[config.mk]
export PLATFORM = asap7
export DESIGN_NAME = cout_div_stage_flat
export DESIGN_NICKNAME = d
export VERILOG_FILES = /design/src/rtl/cout_div_stage_if.sv /design/src/rtl/cout_div_stage.sv /design/src/flat_wrapper.sv
export SDC_FILE = /design/constraint.sdc
export NUM_CORES = 1
export LEC_CHECK = 0
export BUFFER_PORTS_ARGS = -buffer_cell BUFx2_ASAP7_75t_R
export CELL_PAD_IN_SITES_DETAIL_PLACEMENT = 1
export CELL_PAD_IN_SITES_GLOBAL_PLACEMENT = 1
export CORE_AREA = 2 2 11.1 11.3
export CORNER = TC
export DETAILED_ROUTE_END_ITERATION = 8
export DIE_AREA = 0 0 13.1 13.3
export PLACE_DENSITY = 0.76
export SYNTH_ARGS = -nofsm -noshare
export SYNTH_HDL_FRONTEND = slang
export SYNTH_SLANG_ARGS = --single-unit
[constraint.sdc]
# times in ps, capacitances in fF
create_clock -name clk -period 340 [get_ports clk]
set_clock_uncertainty 20 [all_clocks]
set_input_delay 51 -clock clk [delete_from_list [all_inputs] [get_ports clk]]
set_output_delay 51 -clock clk [all_outputs]
set_load 2 [all_outputs]
[src/rtl/cout_div_stage_if.sv]
// Handshake/bus bundle for cout_div_stage.
// Parameters:
//   WIDTH - width of the divisor value div_n
//   EVT_W - width of the saturating tick counter evt_cnt
// Signals:
//   en, cout_in, div_n, load, clear_evt  : driven by the master (controller / upstream)
//   tick_out, sq_out, evt_cnt, ovf_err   : driven by the slave (the divider stage)
interface cout_div_stage_if #(
    parameter int unsigned WIDTH = 8,
    parameter int unsigned EVT_W = 16
) ();
    logic             en;
    logic             cout_in;
    logic [WIDTH-1:0] div_n;
    logic             load;
    logic             clear_evt;
    logic             tick_out;
    logic             sq_out;
    logic [EVT_W-1:0] evt_cnt;
    logic             ovf_err;

    modport master (
        output en, cout_in, div_n, load, clear_evt,
        input  tick_out, sq_out, evt_cnt, ovf_err
    );

    modport slave (
        input  en, cout_in, div_n, load, clear_evt,
        output tick_out, sq_out, evt_cnt, ovf_err
    );
endinterface

[src/rtl/cout_div_stage.sv]
// cout_div_stage: divides the upstream counter's carry-out pulse train by a
// runtime-programmable N, producing a one-cycle tick, a 50%-duty square wave
// and a saturating tick count with a sticky overflow flag.
//
// Ports:
//   clk  - system clock, all state on rising edge
//   rst  - asynchronous active-low reset
//   bus  - cout_div_stage_if.slave:
//          en        event-count enable (low freezes counting)
//          cout_in   upstream carry-out, may stay high for several cycles
//          div_n     divisor, latched when load=1 (0 behaves as 1)
//          load      latch div_n and restart the division
//          clear_evt clear evt_cnt and ovf_err
//          tick_out  one-cycle pulse every N events
//          sq_out    toggles on every tick
//          evt_cnt   saturating tick count
//          ovf_err   sticky: tick seen while evt_cnt was all-ones
//
// Optional feature (macro COUT_SYNC_EN): adds a two-flop synchronizer on
// cout_in ahead of the edge detector for an asynchronous upstream clock;
// event-to-tick latency grows by two cycles.
module cout_div_stage #(
    parameter int unsigned WIDTH       = 8,
    parameter int unsigned DIV_DEFAULT = 2,
    parameter int unsigned EVT_W       = 16
) (
    input  logic               clk,
    input  logic               rst,
    cout_div_stage_if.slave    bus
);

    localparam logic [EVT_W-1:0] EVT_MAX = '1;

    logic             w_cout;
    logic             w_rise;
    logic [WIDTH-1:0] w_div_eff;
    logic             w_last;
    logic             w_step;
    logic             w_tick;

    logic             r_cout;
    logic [WIDTH-1:0] r_cnt;
    logic [WIDTH-1:0] r_div_q;
    logic             r_tick;
    logic             r_sq;
    logic [EVT_W-1:0] r_evt;
    logic             r_ovf;

`ifdef COUT_SYNC_EN
    logic r_sync1;
    logic r_sync2;

    // Two-flop synchronizer for a cout_in from a foreign clock domain
    always_ff @(posedge clk or negedge rst) begin
        if (!rst) begin
            r_sync1 <= 1'b0;
            r_sync2 <= 1'b0;
        end else begin
            r_sync1 <= bus.cout_in;
            r_sync2 <= r_sync1;
        end
    end

    assign w_cout = r_sync2;
`else
    assign w_cout = bus.cout_in;
`endif

    // Rising-edge event; a stretched carry-out counts once
    assign w_rise    = w_cout & ~r_cout;

    // A zero divisor is treated as divide-by-one rather than a stall
    assign w_div_eff = (r_div_q == '0) ? WIDTH'(1) : r_div_q;
    assign w_last    = (r_cnt == (w_div_eff - WIDTH'(1)));

    // Load takes priority: a coincident event is dropped
    assign w_step    = bus.en & w_rise & ~bus.load;
    assign w_tick    = w_step & w_last;

    // Edge tracking keeps running while disabled so re-enable on a high
    // cout_in does not fabricate an event
    always_ff @(posedge clk or negedge rst) begin
        if (!rst) begin
            r_cout <= 1'b0;
            r_tick <= 1'b0;
        end else begin
            r_cout <= w_cout;
            r_tick <= w_tick;
        end
    end

    // Divisor register, event counter and square wave
    always_ff @(posedge clk or negedge rst) begin
        if (!rst) begin
            r_div_q <= WIDTH'(DIV_DEFAULT);
            r_cnt   <= '0;
            r_sq    <= 1'b0;
        end else if (bus.load) begin
            r_div_q <= bus.div_n;
            r_cnt   <= '0;
            r_sq    <= 1'b0;
        end else if (w_step) begin
            if (w_last) begin
                r_cnt <= '0;
                r_sq  <= ~r_sq;
            end else begin
                r_cnt <= r_cnt + WIDTH'(1);
            end
        end
    end

    // Saturating tick counter; clear beats a coincident tick
    always_ff @(posedge clk or negedge rst) begin
        if (!rst) begin
            r_evt <= '0;
            r_ovf <= 1'b0;
        end else if (bus.clear_evt) begin
            r_evt <= '0;
            r_ovf <= 1'b0;
        end else if (w_tick) begin
            if (r_evt == EVT_MAX) begin
                r_ovf <= 1'b1;
            end else begin
                r_evt <= r_evt + EVT_W'(1);
            end
        end
    end

    assign bus.tick_out = r_tick;
    assign bus.sq_out   = r_sq;
    assign bus.evt_cnt  = r_evt;
    assign bus.ovf_err  = r_ovf;

endmodule
[src/flat_wrapper.sv]
// flat-port wrapper written by rule: the top's interface ports become plain ports
module cout_div_stage_flat 
#(
    parameter int unsigned WIDTH       = 8,
    parameter int unsigned DIV_DEFAULT = 2,
    parameter int unsigned EVT_W       = 16
)
  (clk, rst, bus_en, bus_cout_in, bus_div_n, bus_load, bus_clear_evt, bus_tick_out, bus_sq_out, bus_evt_cnt, bus_ovf_err);
  cout_div_stage_if #(.WIDTH(WIDTH), .EVT_W(EVT_W)) bus_i ();
  input  logic clk;
  input  logic rst;
  input wire logic [$bits(bus_i.en)-1:0] bus_en;
  input wire logic [$bits(bus_i.cout_in)-1:0] bus_cout_in;
  input wire logic [$bits(bus_i.div_n)-1:0] bus_div_n;
  input wire logic [$bits(bus_i.load)-1:0] bus_load;
  input wire logic [$bits(bus_i.clear_evt)-1:0] bus_clear_evt;
  output wire logic [$bits(bus_i.tick_out)-1:0] bus_tick_out;
  output wire logic [$bits(bus_i.sq_out)-1:0] bus_sq_out;
  output wire logic [$bits(bus_i.evt_cnt)-1:0] bus_evt_cnt;
  output wire logic [$bits(bus_i.ovf_err)-1:0] bus_ovf_err;
  assign bus_i.en = bus_en;
  assign bus_i.cout_in = bus_cout_in;
  assign bus_i.div_n = bus_div_n;
  assign bus_i.load = bus_load;
  assign bus_i.clear_evt = bus_clear_evt;
  assign bus_tick_out = bus_i.tick_out;
  assign bus_sq_out = bus_i.sq_out;
  assign bus_evt_cnt = bus_i.evt_cnt;
  assign bus_ovf_err = bus_i.ovf_err;
  cout_div_stage #(.WIDTH(WIDTH), .DIV_DEFAULT(DIV_DEFAULT), .EVT_W(EVT_W)) u_core (.clk(clk), .rst(rst), .bus(bus_i));
endmodule
==> Word level (Yosys, flattened, before mapping) <==
Index checks and enable logic that the tools add are counted.
{ "totals": {"mem_count": 0, "latchBits": 0, "in_bits": 14, "ff_bits": 36, "mem_bits_ro": 0, "out_inout_bits": 19, "wordCells": 41, "mem_bits_rw": 0} }
{ "op_classes": {"n_div": 0, "bitwise_logic": 7, "addsub": 3, "n_reduce_logical": 8, "muxes": 13, "shift": 0, "order_cmp": 0, "n_eq_ne": 3, "n_mul": 0} }
{ "op_table": {"columns": ["op", "count"], "rows": [
  ["$mux 16", 3],
  ["$mux 8", 4],
  ["$add 16x1->16 const B", 1],
  ["$eq 16x16->1 const B", 1],
  ["$add 8x1->8 const B", 1],
  ["$eq 8x8->1", 1],
  ["$logic_not 8->1", 1],
  ["$reduce_bool 2->1", 4],
  ["$sub 8x1->8 const B", 1],
  ["$mux 1", 6],
  ["$reduce_and 2->1", 3],
  ["$and 1x1->1", 4],
  ["$not 1->1", 3],
  ["$ne 2x2->1 const B", 1]
]} }

==> Logic depth before layout (Yosys ltp) <==
Gate-level depths: netlist of the first run.
{ "depth": {"depth_word": 7, "depth_mapped": 11, "mapped_depth_nobuf": 8} }

==> Worst setup path after synthesis of the first run <==
No wires, ideal clock.
{ "synth_path": {"path_type": "reg2reg", "startpoint": "register u_core.r_div_q[5]", "endpoint": "register u_core.r_evt[10], in the netlist u_core.bus.evt_cnt[10]", "stages_incl_launch_ff": 11, "path_slack_ps": -32.9, "n_path_buf": 2, "required_ps": 300.2, "arrival_ps": 333.1, "period_less_slack_ps": 372.9, "setup_time_ps": 19.8, "path_cell_list": "DFFASRHQNx1 -> AND4x2 -> OR3x2 -> XNOR2x2 -> AOI21x1 -> OR5x1 -> BUFx6f -> INVx6 -> BUFx12f -> AO21x1 -> AND3x2"} }
{ "synth_via": {"elab_chain_len": 7} }
{ "synth_lines": {"columns": ["element", "line_no", "rtl"], "rows": [
  ["start, declared", "cout_div_stage.sv:43", "logic [WIDTH-1:0] r_div_q;"],
  ["start signal, assigned", "cout_div_stage.sv:95", "r_div_q <= WIDTH'(DIV_DEFAULT);"],
  ["start signal, assigned", "cout_div_stage.sv:99", "r_div_q <= bus.div_n;"],
  ["$logic_not 8->1", "cout_div_stage.sv:73", "assign w_div_eff = (r_div_q == '0) ? WIDTH'(1) : r_div_q;"],
  ["$mux 8 (*)", "cout_div_stage.sv:73", null],
  ["$sub 8x1->8 (*)", "cout_div_stage.sv:74", "assign w_last = (r_cnt == (w_div_eff - WIDTH'(1)));"],
  ["$eq 8x8->1 (*)", "cout_div_stage.sv:74", null],
  ["$and 1x1->1 (*)", "cout_div_stage.sv:78", "assign w_tick = w_step & w_last;"],
  ["via u_core.w_tick", "cout_div_stage.sv:39", "logic w_tick;"],
  ["$reduce_bool 2->1 (no line) (*)", null, null],
  ["$reduce_and 2->1 (no line) (*)", null, null],
  ["end signal, assigned", "cout_div_stage.sv:124", "r_evt <= r_evt + EVT_W'(1);"],
  ["end, declared", "cout_div_stage.sv:46", "logic [EVT_W-1:0] r_evt;"]
]} }
The timed path passes the listed nets; every way through them passes the cells marked *.
A chain may end at the register's enable or synchronous reset.

==> Final worst setup path of the first run <==
{ "layout_path": {"startpoint": "register u_core.r_cnt[7]", "endpoint": "register u_core.r_evt[11], in the netlist u_core.bus.evt_cnt[11]"} }
{ "layout_via": {"elab_chain_len": 4} }
{ "layout_lines": {"columns": ["element", "line_no", "rtl"], "rows": [
  ["start, declared", "cout_div_stage.sv:42", "logic [WIDTH-1:0] r_cnt;"],
  ["start signal, assigned", "cout_div_stage.sv:107", "r_cnt <= r_cnt + WIDTH'(1);"],
  ["$eq 8x8->1", "cout_div_stage.sv:74", null],
  ["$and 1x1->1", "cout_div_stage.sv:78", null],
  ["$reduce_bool 2->1 (no line)", null, null],
  ["$reduce_and 2->1 (no line)", null, null]
]} }
Every way passes these cells.

==> impl_metrics.ini, run 1 <==
[run_status]
status = complete, but fails checks
violations = negative setup slack

[yosys]
ys_ff_latch = 36
yosys_warnings = 1
synth_seq_area_share = 0.407
avgSynthCellArea_sq_um = 0.136
synth_cell_types = 36
mappedNetlistArea_sq_um = 33.6
postSynthCellCount = 246

[sta]
timing_hold_violations_final = 0
maxSlewHeadroom = 0.661
period_share = 1.12
max_freq_mhz = 2630
setup_viol = 24
slew_violations = 0
layout_setup_ws_ps = -41.0
min_period_ps = 381
rsz0062_at_grt = yes
worstMarginPinSlew_ps = 108

[clocking]
cts_root_buffer = BUFx2
htree_levels = 2
clock_path_buffers = 2
cts.sinks = 36
clock_latency_ps = 53
clk_pin_slew_worst_paths_ps = 34
cts_tree = built
cts_buffers = 5

[power]
leakagePower_nw = 39.7
power_w = 0.000210
power_density_nw_per_um2 = 4630
ir_worst_vdd_mv = 1.39

[finish]
final_area_sq_um = 45.3
synthToLayoutAreaGrowth_pct = 34.8
layout-drive-gt1-share = 0.439
antenna_cells = 0
final_common_cell = BUFx3
mostFrequentLayoutCells = BUFx3, BUFx2, DFFASRHQNx1, TIEHIx1, INVx1
fin_cells = 444
final_nets = 391
utilization = 0.563

[floorplan]
row_count = 33
die_y_um = 13.3
die_area_sq_um = 174
core_sq_um = 80.4
io_pins = 33
dieWidth_um = 13.1
initial_utilization = 0.418

[place]
gp_congestion = 0.550
dp_hpwl_um = 617
place_inst = 418
portBuffers = 32
post_dp_cell_area_sq_um = 42.6
pre_cts_ws_ps = -35.1

[detailed_routing]
route.vias.total = 2728
final_antenna_net_count = 0
firstDrtPassIters = 3
route.final.wire_length_um = 800
drtIter0Drc = 39
via_per_inst = 6.14
drc = 0
wl_per_cell_um = 1.80

[critical_path]
reg2reg_slack_ps = -41
cp_common_cell = OA21x2
r2r_end = u_core.bus.evt_cnt[11]
crit_type = register to register
crit_path_end_kind = register
critPathMaxStageDelay_ps = 82
crit_start = u_core.r_cnt[7]
cp-start-kind = register
cp_max_fo = 7
worstPathCellList = XOR2x2 > OR3x1 > OA22x2 > OA21x2 > OR5x1 > BUFx6f > INVx8 > AND4x1 > OA21x2
crit_arrival_ps = 397
crit_required_ps = 356
r2r_start = u_core.r_cnt[7]
r2r_cells = 9
cpMaxStageDelayCell = DFFASRHQNx1

[grt]
grt_usage = 0.0566
grt_pass1_wl_mm = 1.29
grt_overflow_total = 0
grt_start_max_net_pins = 24
grt_pass1_vias = 2750

[worst_hold_path]
hold_path_class = primary input to asynchronous set/reset pin

[flow_run]
maxCapViolCount = 0
-- critical path, delay by kind of cell, from the launching register on --
family | cells | cell delay, ps
buffers and inverters | 2 | 40
AO/OA/AOI/OAI | 3 | 70
AND/OR/NAND/NOR | 3 | 111
flip-flops | 1 | 82
XOR/XNOR | 1 | 40
-- cell families (layout without fill, tap and decap cells) --
group,count (synthesis),after routing,synth area share
AO/OA/AOI/OAI,62,62,0.196
flip-flops,36,36,0.407
AND/OR/NAND/NOR,95,95,0.274
buffers and inverters,44,141,0.0834
XOR/XNOR,8,8,0.0382
other,1,36,0.00130
-- report_power, final --
group          total (W)  switching [W]  internal [W]
logic          0.0000558      0.0000277     0.0000281
registers      0.0000813     0.00000310     0.0000782
clock network  0.0000725      0.0000419     0.0000305
total           0.000210      0.0000727      0.000137
-- worst max-delay path by stage --
stage / to / slack [ps] / cells past startpoint
6_report: u_core.bus.evt_cnt[11] / -41 / 9
5_1_grt: u_core.bus.evt_cnt[11] / -52 / 10
4_1_cts: u_core.bus.evt_cnt[11] / -36 / 9
3_5_place_dp: u_core.bus.evt_cnt[11] / -35 / 9
3_3_place_gp: u_core.bus.evt_cnt[6] / -31 / 9
2_1_floorplan: u_core.bus.evt_cnt[10] / -32 / 10
-- metal layers --
layer / share of wire / wire [um] / global-route usage
M2: 0.36 / 289 / 0.113
M3: 0.55 / 438 / 0.130
M4: 0.073 / 58 / 0.0179
M5: 0.018 / 14 / 0.0106
M6: 0 / 0 / 0
M7: 0 / 0 / 0
-- area by class of cell --
type | instances | area, sq um
Clock buffer | 8 | 0.685
Inverter | 33 | 1.55
Timing Repair inverter | 1 | 0.0875
Fill cell | 609 | 35.1
Tie cell | 36 | 1.57
Multi-Input combinational cell | 165 | 17.4
Sequential cell | 36 | 13.6
Timing Repair Buffer | 99 | 8.37
Tap cell | 66 | 1.92
-- registers in the layout, summed over array words and instances, names as in the netlist --
name	cells
u_core.bus.ovf_err	1
u_core.r_cout	1
u_core.bus.evt_cnt	16
u_core.r_div_q	8
u_core.r_cnt	8
u_core.bus.sq_out	1
u_core.bus.tick_out	1
-- per-stage QoR --
step / setup TNS [ps] / hold WS (ps)
finish: -578 / 2.45
global placement: -444 / 37.6
detailed placement: -511 / 37.8
global route: -831 / 1.30
floorplan: -373 / 4.33
CTS: -527 / 2.57
-- repair_timing --
action | in CTS | in global routing
setup endpoints to repair | 22 | 25
cloned | 2 | 0
pin swaps | 20 | 3
hold buffers | 8 | 0
hold endpoints to repair | 31 | 0
setup buffers | 7 | 3
gates resized for setup | 11 | 0
-- Yosys cell counts, drive strengths merged --
| cell | n | share of area |
|---|---|---|
| AOI21 | 7 | 0.024 |
| AND3 | 10 | 0.030 |
| INV | 33 | 0.045 |
| OR5 | 3 | 0.011 |
| DFFASRHQN | 36 | 0.41 |
| BUF | 11 | 0.038 |
| OA21 | 10 | 0.030 |
| OR2 | 6 | 0.018 |
| AO21 | 25 | 0.065 |
| OR3 | 16 | 0.042 |
| XOR2 | 2 | 0.0096 |
| OA211 | 7 | 0.024 |
| OAI22 | 1 | 0.0043 |
| NOR2 | 15 | 0.041 |
| AOI211 | 3 | 0.016 |
| OAI21 | 8 | 0.028 |
| XNOR2 | 6 | 0.029 |
| OR4 | 11 | 0.035 |
| TIEHI | 1 | 0.0013 |
| OA22 | 1 | 0.0043 |
| NAND3 | 1 | 0.0048 |
| AND4 | 9 | 0.028 |
| NAND2 | 13 | 0.034 |
| AND2 | 10 | 0.026 |
| AND5 | 1 | 0.0035 |
(Power assumes the default switching activity.)
==> inputs of run 2 (changes only) <==
--- a/config.mk
+++ b/config.mk
@@ -5,14 +5,16 @@
 export SDC_FILE = /design/constraint.sdc
 export NUM_CORES = 1
 export LEC_CHECK = 0
+export ABC_AREA = 1
 export BUFFER_PORTS_ARGS = -buffer_cell BUFx2_ASAP7_75t_R
 export CELL_PAD_IN_SITES_DETAIL_PLACEMENT = 1
 export CELL_PAD_IN_SITES_GLOBAL_PLACEMENT = 1
-export CORE_AREA = 2 2 11.1 11.3
+export CORE_AREA = 2 2 11.8 12
 export CORNER = TC
 export DETAILED_ROUTE_END_ITERATION = 8
-export DIE_AREA = 0 0 13.1 13.3
-export PLACE_DENSITY = 0.76
+export DIE_AREA = 0 0 13.8 14
+export PLACE_DENSITY = 0.77
+export SETUP_SLACK_MARGIN = 10.0
 export SYNTH_ARGS = -nofsm -noshare
 export SYNTH_HDL_FRONTEND = slang
 export SYNTH_SLANG_ARGS = --single-unit
==> run 2 against run 1 <==
The run still ends with negative setup slack unresolved. Routed wire length is 6.1% lower. Largest power group is now combinational cells. Sequential power is 13% higher. Hold slack better by 3.0 ps. Synthesized cell count is 22% higher. First-iteration DRC count is 7.7% lower. Area after synthesis is 19% higher. Critical endpoint is now u_core.bus.evt_cnt[9]. Combinational power is 110% higher. Cell count is 13% higher. Via count is 1.9% higher. Clock power is 2% higher.
==> impl_metrics.ini, run 2 <==
[run_status]
status = complete, but fails checks
violations = negative setup slack

[critical_path]
crit_arrival_ps = 401
r2r_start = u_core.r_div_q[3]
crit_type = register to register
r2r_cells = 13
cp_max_fo = 7
crit_required_ps = 358
cp-start-kind = register
crit_path_end_kind = register
r2r_end = u_core.bus.evt_cnt[9]
reg2reg_slack_ps = -43

[sta]
min_period_ps = 383
max_freq_mhz = 2610
layout_setup_ws_ps = -42.8
setup_viol = 27
maxSlewHeadroom = 0.647
slew_violations = 0
worstMarginPinSlew_ps = 113
period_share = 1.13
timing_hold_violations_final = 0
rsz0062_at_grt = yes
timing.hold.ws_ps = 5.41

[floorplan]
die_area_sq_um = 193
io_pins = 33
row_count = 36
die_y_um = 14
initial_utilization = 0.424
core_sq_um = 94.5
dieWidth_um = 13.8

[yosys]
synth-async-reset-ratio = 1.00
synth_xor_xnor_area_share = 0.0484
ys.flop_type = DFFASRHQNx1
synth_fa_ha_area_frac = 0
synth_top_area_share = 0.340
yosysTopAreaCell = DFFASRHQNx1
synth_cell_types = 28
synth_commonest_cells = NAND2x1, NOR2x1, INVx1
ys_ff_latch = 36
postSynthCellCount = 301
yosys_warnings = 1
synth_area_leaders = DFFASRHQNx1, NAND2x1, NAND2x2, NOR2x1, INVx1
avgSynthCellArea_sq_um = 0.133
synth_simple_gate_area_frac = 0.404
mappedNetlistArea_sq_um = 40.1
synth_comb_area_leader = simple AND/OR/NAND/NOR gates
synth-compound-area-share = 0.128
synthMostInstantiatedCell = NAND2x1
synth_seq_area_share = 0.340

[finish]
layout-drive-gt1-share = 0.395
mostFrequentLayoutCells = BUFx2, NAND2x1, BUFx3
fin_cells = 502
synthToLayoutAreaGrowth_pct = 29.0
largest_register_ff_count = 16
antenna_cells = 0
utilization = 0.547
final_nets = 443
final_common_cell = BUFx2

[detailed_routing]
route.final.wire_length_um = 751
firstDrtPassIters = 5
drtIter0Drc = 36
route.vias.total = 2780
wl_per_cell_um = 1.50
drc = 0
via_per_inst = 5.54
final_antenna_net_count = 0

[flow_run]
maxCapViolCount = 0

[grt]
grt_pass1_wl_mm = 1.26
grt_overflow_total = 0
grt_usage = 0.0487
grt_start_max_net_pins = 24
grt_pass1_vias = 2722

[worst_hold_path]
hp-start = bus_div_n[6]
hold_path_depth = 3
hold_path_end = u_core.r_div_q[6]
hold_path_class = primary input to register

[power]
ir_worst_vdd_mv = 1.85
leakagePower_nw = 41.2
power_density_nw_per_um2 = 5460

[place]
dp_hpwl_um = 630
portBuffers = 32
gp_congestion = 0.517
place_inst = 477

[clocking]
clock_path_buffers = 2
cts_tree = built
htree_levels = 2
clk_pin_slew_worst_paths_ps = 37
clock_latency_ps = 54
cts.sinks = 36
cts_buffers = 5
cts_root_buffer = BUFx2
-- run 2: power breakdown --
part           switching [W]  internal [W]
clock              0.0000429     0.0000313
combinational      0.0000621     0.0000536
sequential        0.00000554     0.0000865
-- run 2: worst max-delay path, stage by stage (launching register included) --
cell and delay [ps]:
DFFASRHQNx1 72, BUFx3 27, AND2x2 21, NAND2x1 17, INVx2 13, NAND2x1 18
XOR2x2 35, XNOR2x1 26, NAND2x2 19, NOR3x2 17, AOI21x1 22, BUFx6f 33
NAND2x2 13, NAND2x2 10
-- run 2: layout make-up --
type / instances / area, sq um
fill: 706 / 42.8
multi-input combinational: 211 / 23.4
sequential: 36 / 13.6
timing repair buffer: 94 / 8.16
inverter: 45 / 2.10
tap: 72 / 2.10
tie: 36 / 1.57
clock buffer: 7 / 0.642
clock inverter: 1 / 0.0729
-- run 2: metal layers --
layer  global-route usage  vias up  wire, um
M1                      -     1152         -
M2                  0.109     1530       311
M3                 0.0992       76       368
M4                 0.0133       22        46
M5                 0.0148        0        26
M6                      0        0         0
M7                      0        -         0
-- run 2: cell families (layout without fill, tap and decap cells) --
family,after synthesis,in the layout
AND/OR/NAND/NOR,152,152
buffers and inverters,53,147
AO/OA/AOI/OAI,47,47
flip-flops,36,36
XOR/XNOR,12,12
other,1,36
-- run 2: worst max-delay path by stage --
stage | cells past startpoint | from | to | slack (ps)
6_report | 13 | u_core.r_div_q[3] | u_core.bus.evt_cnt[9] | -43
5_1_grt | 13 | u_core.r_div_q[3] | u_core.bus.evt_cnt[9] | -60
4_1_cts | 13 | u_core.r_div_q[3] | u_core.bus.evt_cnt[9] | -42
3_5_place_dp | 13 | u_core.r_div_q[3] | u_core.bus.evt_cnt[8] | -44
3_3_place_gp | 13 | u_core.r_div_q[3] | u_core.bus.evt_cnt[9] | -41
2_1_floorplan | 12 | u_core.r_div_q[4] | u_core.bus.evt_cnt[10] | -88
-- run 2: stage by stage --
stage | cell area, sq um | setup TNS (ps) | setup WS (ps) | power [W]
CTS | 51.3 | -822 | -42.3 | 0.000285
global route | 51.7 | -1308 | -60.3 | 0.000294
floorplan | 41.6 | -1481 | -87.9 | 0.000172
finish | 51.7 | -857 | -42.8 | 0.000282
global placement | 49.4 | -758 | -41.2 | 0.000204
detailed placement | 49.4 | -827 | -44.4 | 0.000206
-- run 2: repair_timing --
action,in CTS,in global routing
setup buffers,3,2
setup endpoints to repair,26,27
gates resized for setup,4,4
pin swaps,10,3
hold endpoints to repair,30,3
hold buffers,11,1
==> inputs of run 3 (changes only) <==
--- a/config.mk
+++ b/config.mk
@@ -9,11 +9,11 @@
 export BUFFER_PORTS_ARGS = -buffer_cell BUFx2_ASAP7_75t_R
 export CELL_PAD_IN_SITES_DETAIL_PLACEMENT = 1
 export CELL_PAD_IN_SITES_GLOBAL_PLACEMENT = 1
-export CORE_AREA = 2 2 11.8 12
+export CORE_AREA = 2 2 11.7 11.9
 export CORNER = TC
 export DETAILED_ROUTE_END_ITERATION = 8
-export DIE_AREA = 0 0 13.8 14
-export PLACE_DENSITY = 0.77
+export DIE_AREA = 0 0 13.7 13.9
+export PLACE_DENSITY = 0.76
 export SETUP_SLACK_MARGIN = 10.0
 export SYNTH_ARGS = -nofsm -noshare
 export SYNTH_HDL_FRONTEND = slang
==> constraint.sdc (replaced) <==
# times in ps, capacitances in fF
create_clock -name clk -period 465 [get_ports clk]
set_clock_uncertainty 20 [all_clocks]
set_input_delay 69.75 -clock clk [delete_from_list [all_inputs] [get_ports clk]]
set_output_delay 69.75 -clock clk [all_outputs]
set_load 2 [all_outputs]
==> run 3 against run 2 <==
The flow now finishes without violations. Cell count decreased by 11%. Maximum frequency is 12% lower. Hold slack improved by 3.9 ps. Critical path type unchanged. Largest cell class unchanged.
==> impl_metrics.ini, run 3 (same netlist as run 2, synthesis figures left out) <==
[floorplan]
die_area_sq_um = 190
row_count = 36
dieWidth_um = 13.7
die_y_um = 13.9
initial_utilization = 0.429
io_pins = 33
core_sq_um = 93.4

[sta]
timing_hold_violations_final = 0
min_period_ps = 435
worstMarginPinSlew_ps = 165
setup_viol = 0
maxSlewHeadroom = 0.486
period_share = 0.935
setup_tns_ps = 0
rsz0062_at_grt = no
slew_violations = 0
max_freq_mhz = 2300

[run_status]
status = finished clean

[finish]
final_common_cell = NAND2x1
fill_cells = 689
synthToLayoutAreaGrowth_pct = 16.0
utilization = 0.498
final_nets = 389
mostFrequentLayoutCells = NAND2x1, BUFx2, NOR2x1
largest_register_ff_count = 16
antenna_cells = 0
layout-drive-gt1-share = 0.298

[grt]
grt_pass1_vias = 2645
grt_start_max_net_pins = 37
grt_pass1_wl_mm = 1.26
grt_overflow_total = 0
grt_usage = 0.0493

[clocking]
cts_root_buffer = BUFx2
clk_pin_slew_worst_paths_ps = 35
cts.sinks = 36
htree_levels = 2
cts_tree = built
clock_latency_ps = 53
cts_buffers = 5
clock_path_buffers = 2

[critical_path]
crit_type = register to register
r2r_start = u_core.r_div_q[2]
crit_arrival_ps = 451
cp-start-kind = register
r2r_cells = 13
critPathCapture = u_core.bus.evt_cnt[6]
cp_max_fo = 7
r2r_end = u_core.bus.evt_cnt[6]
crit_path_end_kind = register
crit_required_ps = 482
reg2reg_slack_ps = 30
crit_start = u_core.r_div_q[2]

[place]
dp_hpwl_um = 593
portBuffers = 32
gp_congestion = 0.530

[worst_hold_path]
hold_path_class = primary input to register
hp-start = bus_div_n[3]

[detailed_routing]
drc = 0
firstDrtPassIters = 6
final_antenna_net_count = 0
route.final.wire_length_um = 749
route.vias.total = 2598
wl_per_cell_um = 1.67
drtIter0Drc = 33
via_per_inst = 5.80

[power]
leakagePower_nw = 32.8
ir_worst_vdd_mv = 1.29
power_density_nw_per_um2 = 4010

[flow_run]
maxCapViolCount = 0
-- run 3: layout make-up --
cell class,instances,area (sq um),share of cell area
Multi-Input combinational cell,211,23.3,0.500
Sequential cell,36,13.6,0.294
Timing Repair Buffer,40,3.13,0.0674
Tap cell,72,2.10,0.0452
Inverter,45,2.08,0.0448
Tie cell,36,1.57,0.0339
Clock buffer,8,0.685,0.0147
-- run 3: critical path, cell delays in order (launching register included) --
cell,delay (ps)
DFFASRHQNx1,91
NAND2x2,29
INVx1,19
NAND2x1,19
INVx1,17
NAND2x1,23
XOR2x2,35
XOR2x2,29
NOR2x1,17
NAND3x1,14
OAI21x1,39
BUFx6f,35
NAND2x1,14
NAND2x2,14
-- run 3: worst min-delay path by stage --
stage                             endpoint  slack [ps]  cells past startpoint
finish                   u_core.r_div_q[3]           9                      2
global route             u_core.r_div_q[0]           5                      2
CTS                      u_core.r_div_q[2]           8                      2
detailed placement  u_core.bus.evt_cnt[15]          46                      1
global placement    u_core.bus.evt_cnt[15]          46                      1
floorplan                u_core.r_div_q[1]          23                      0
-- run 3: per-layer routing --
metal	share of wire	vias to the layer above	GRT usage	routed length (um)
M3	0.52	72	0.106	392
M7	0	-	0	0
M6	0	0	0	0
M2	0.38	1458	0.0997	286
M1	-	1043	-	-
M4	0.056	25	0.0171	42
M5	0.037	0	0.0162	28
-- run 3: what timing repair did --
action | in CTS | in global routing
hold endpoints to repair | 1 | 0
hold buffers | 1 | 0
resized for setup | 0 | 0
setup buffers | 0 | 0
endpoints found under the setup margin | 0 | 0
-- run 3: stage by stage --
stage	std cells	cell area (sq um)	hold slack, ps	setup WS, ps	total power [W]
CTS	448	46.5	7.75	31.4	0.000188
global route	448	46.5	4.99	12.3	0.000194
finish	448	46.5	9.32	30.2	0.000186
detailed placement	439	45.7	46.1	38.1	0.000136
global placement	439	45.7	46.2	43.6	0.000135
floorplan	336	41.6	23.1	36.9	0.000126
-- run 3: report_power, final --
group          total (W)  switching [W]  internal, W
sequential     0.0000699     0.00000653    0.0000633
clock          0.0000531      0.0000308    0.0000223
combinational  0.0000634      0.0000388    0.0000246
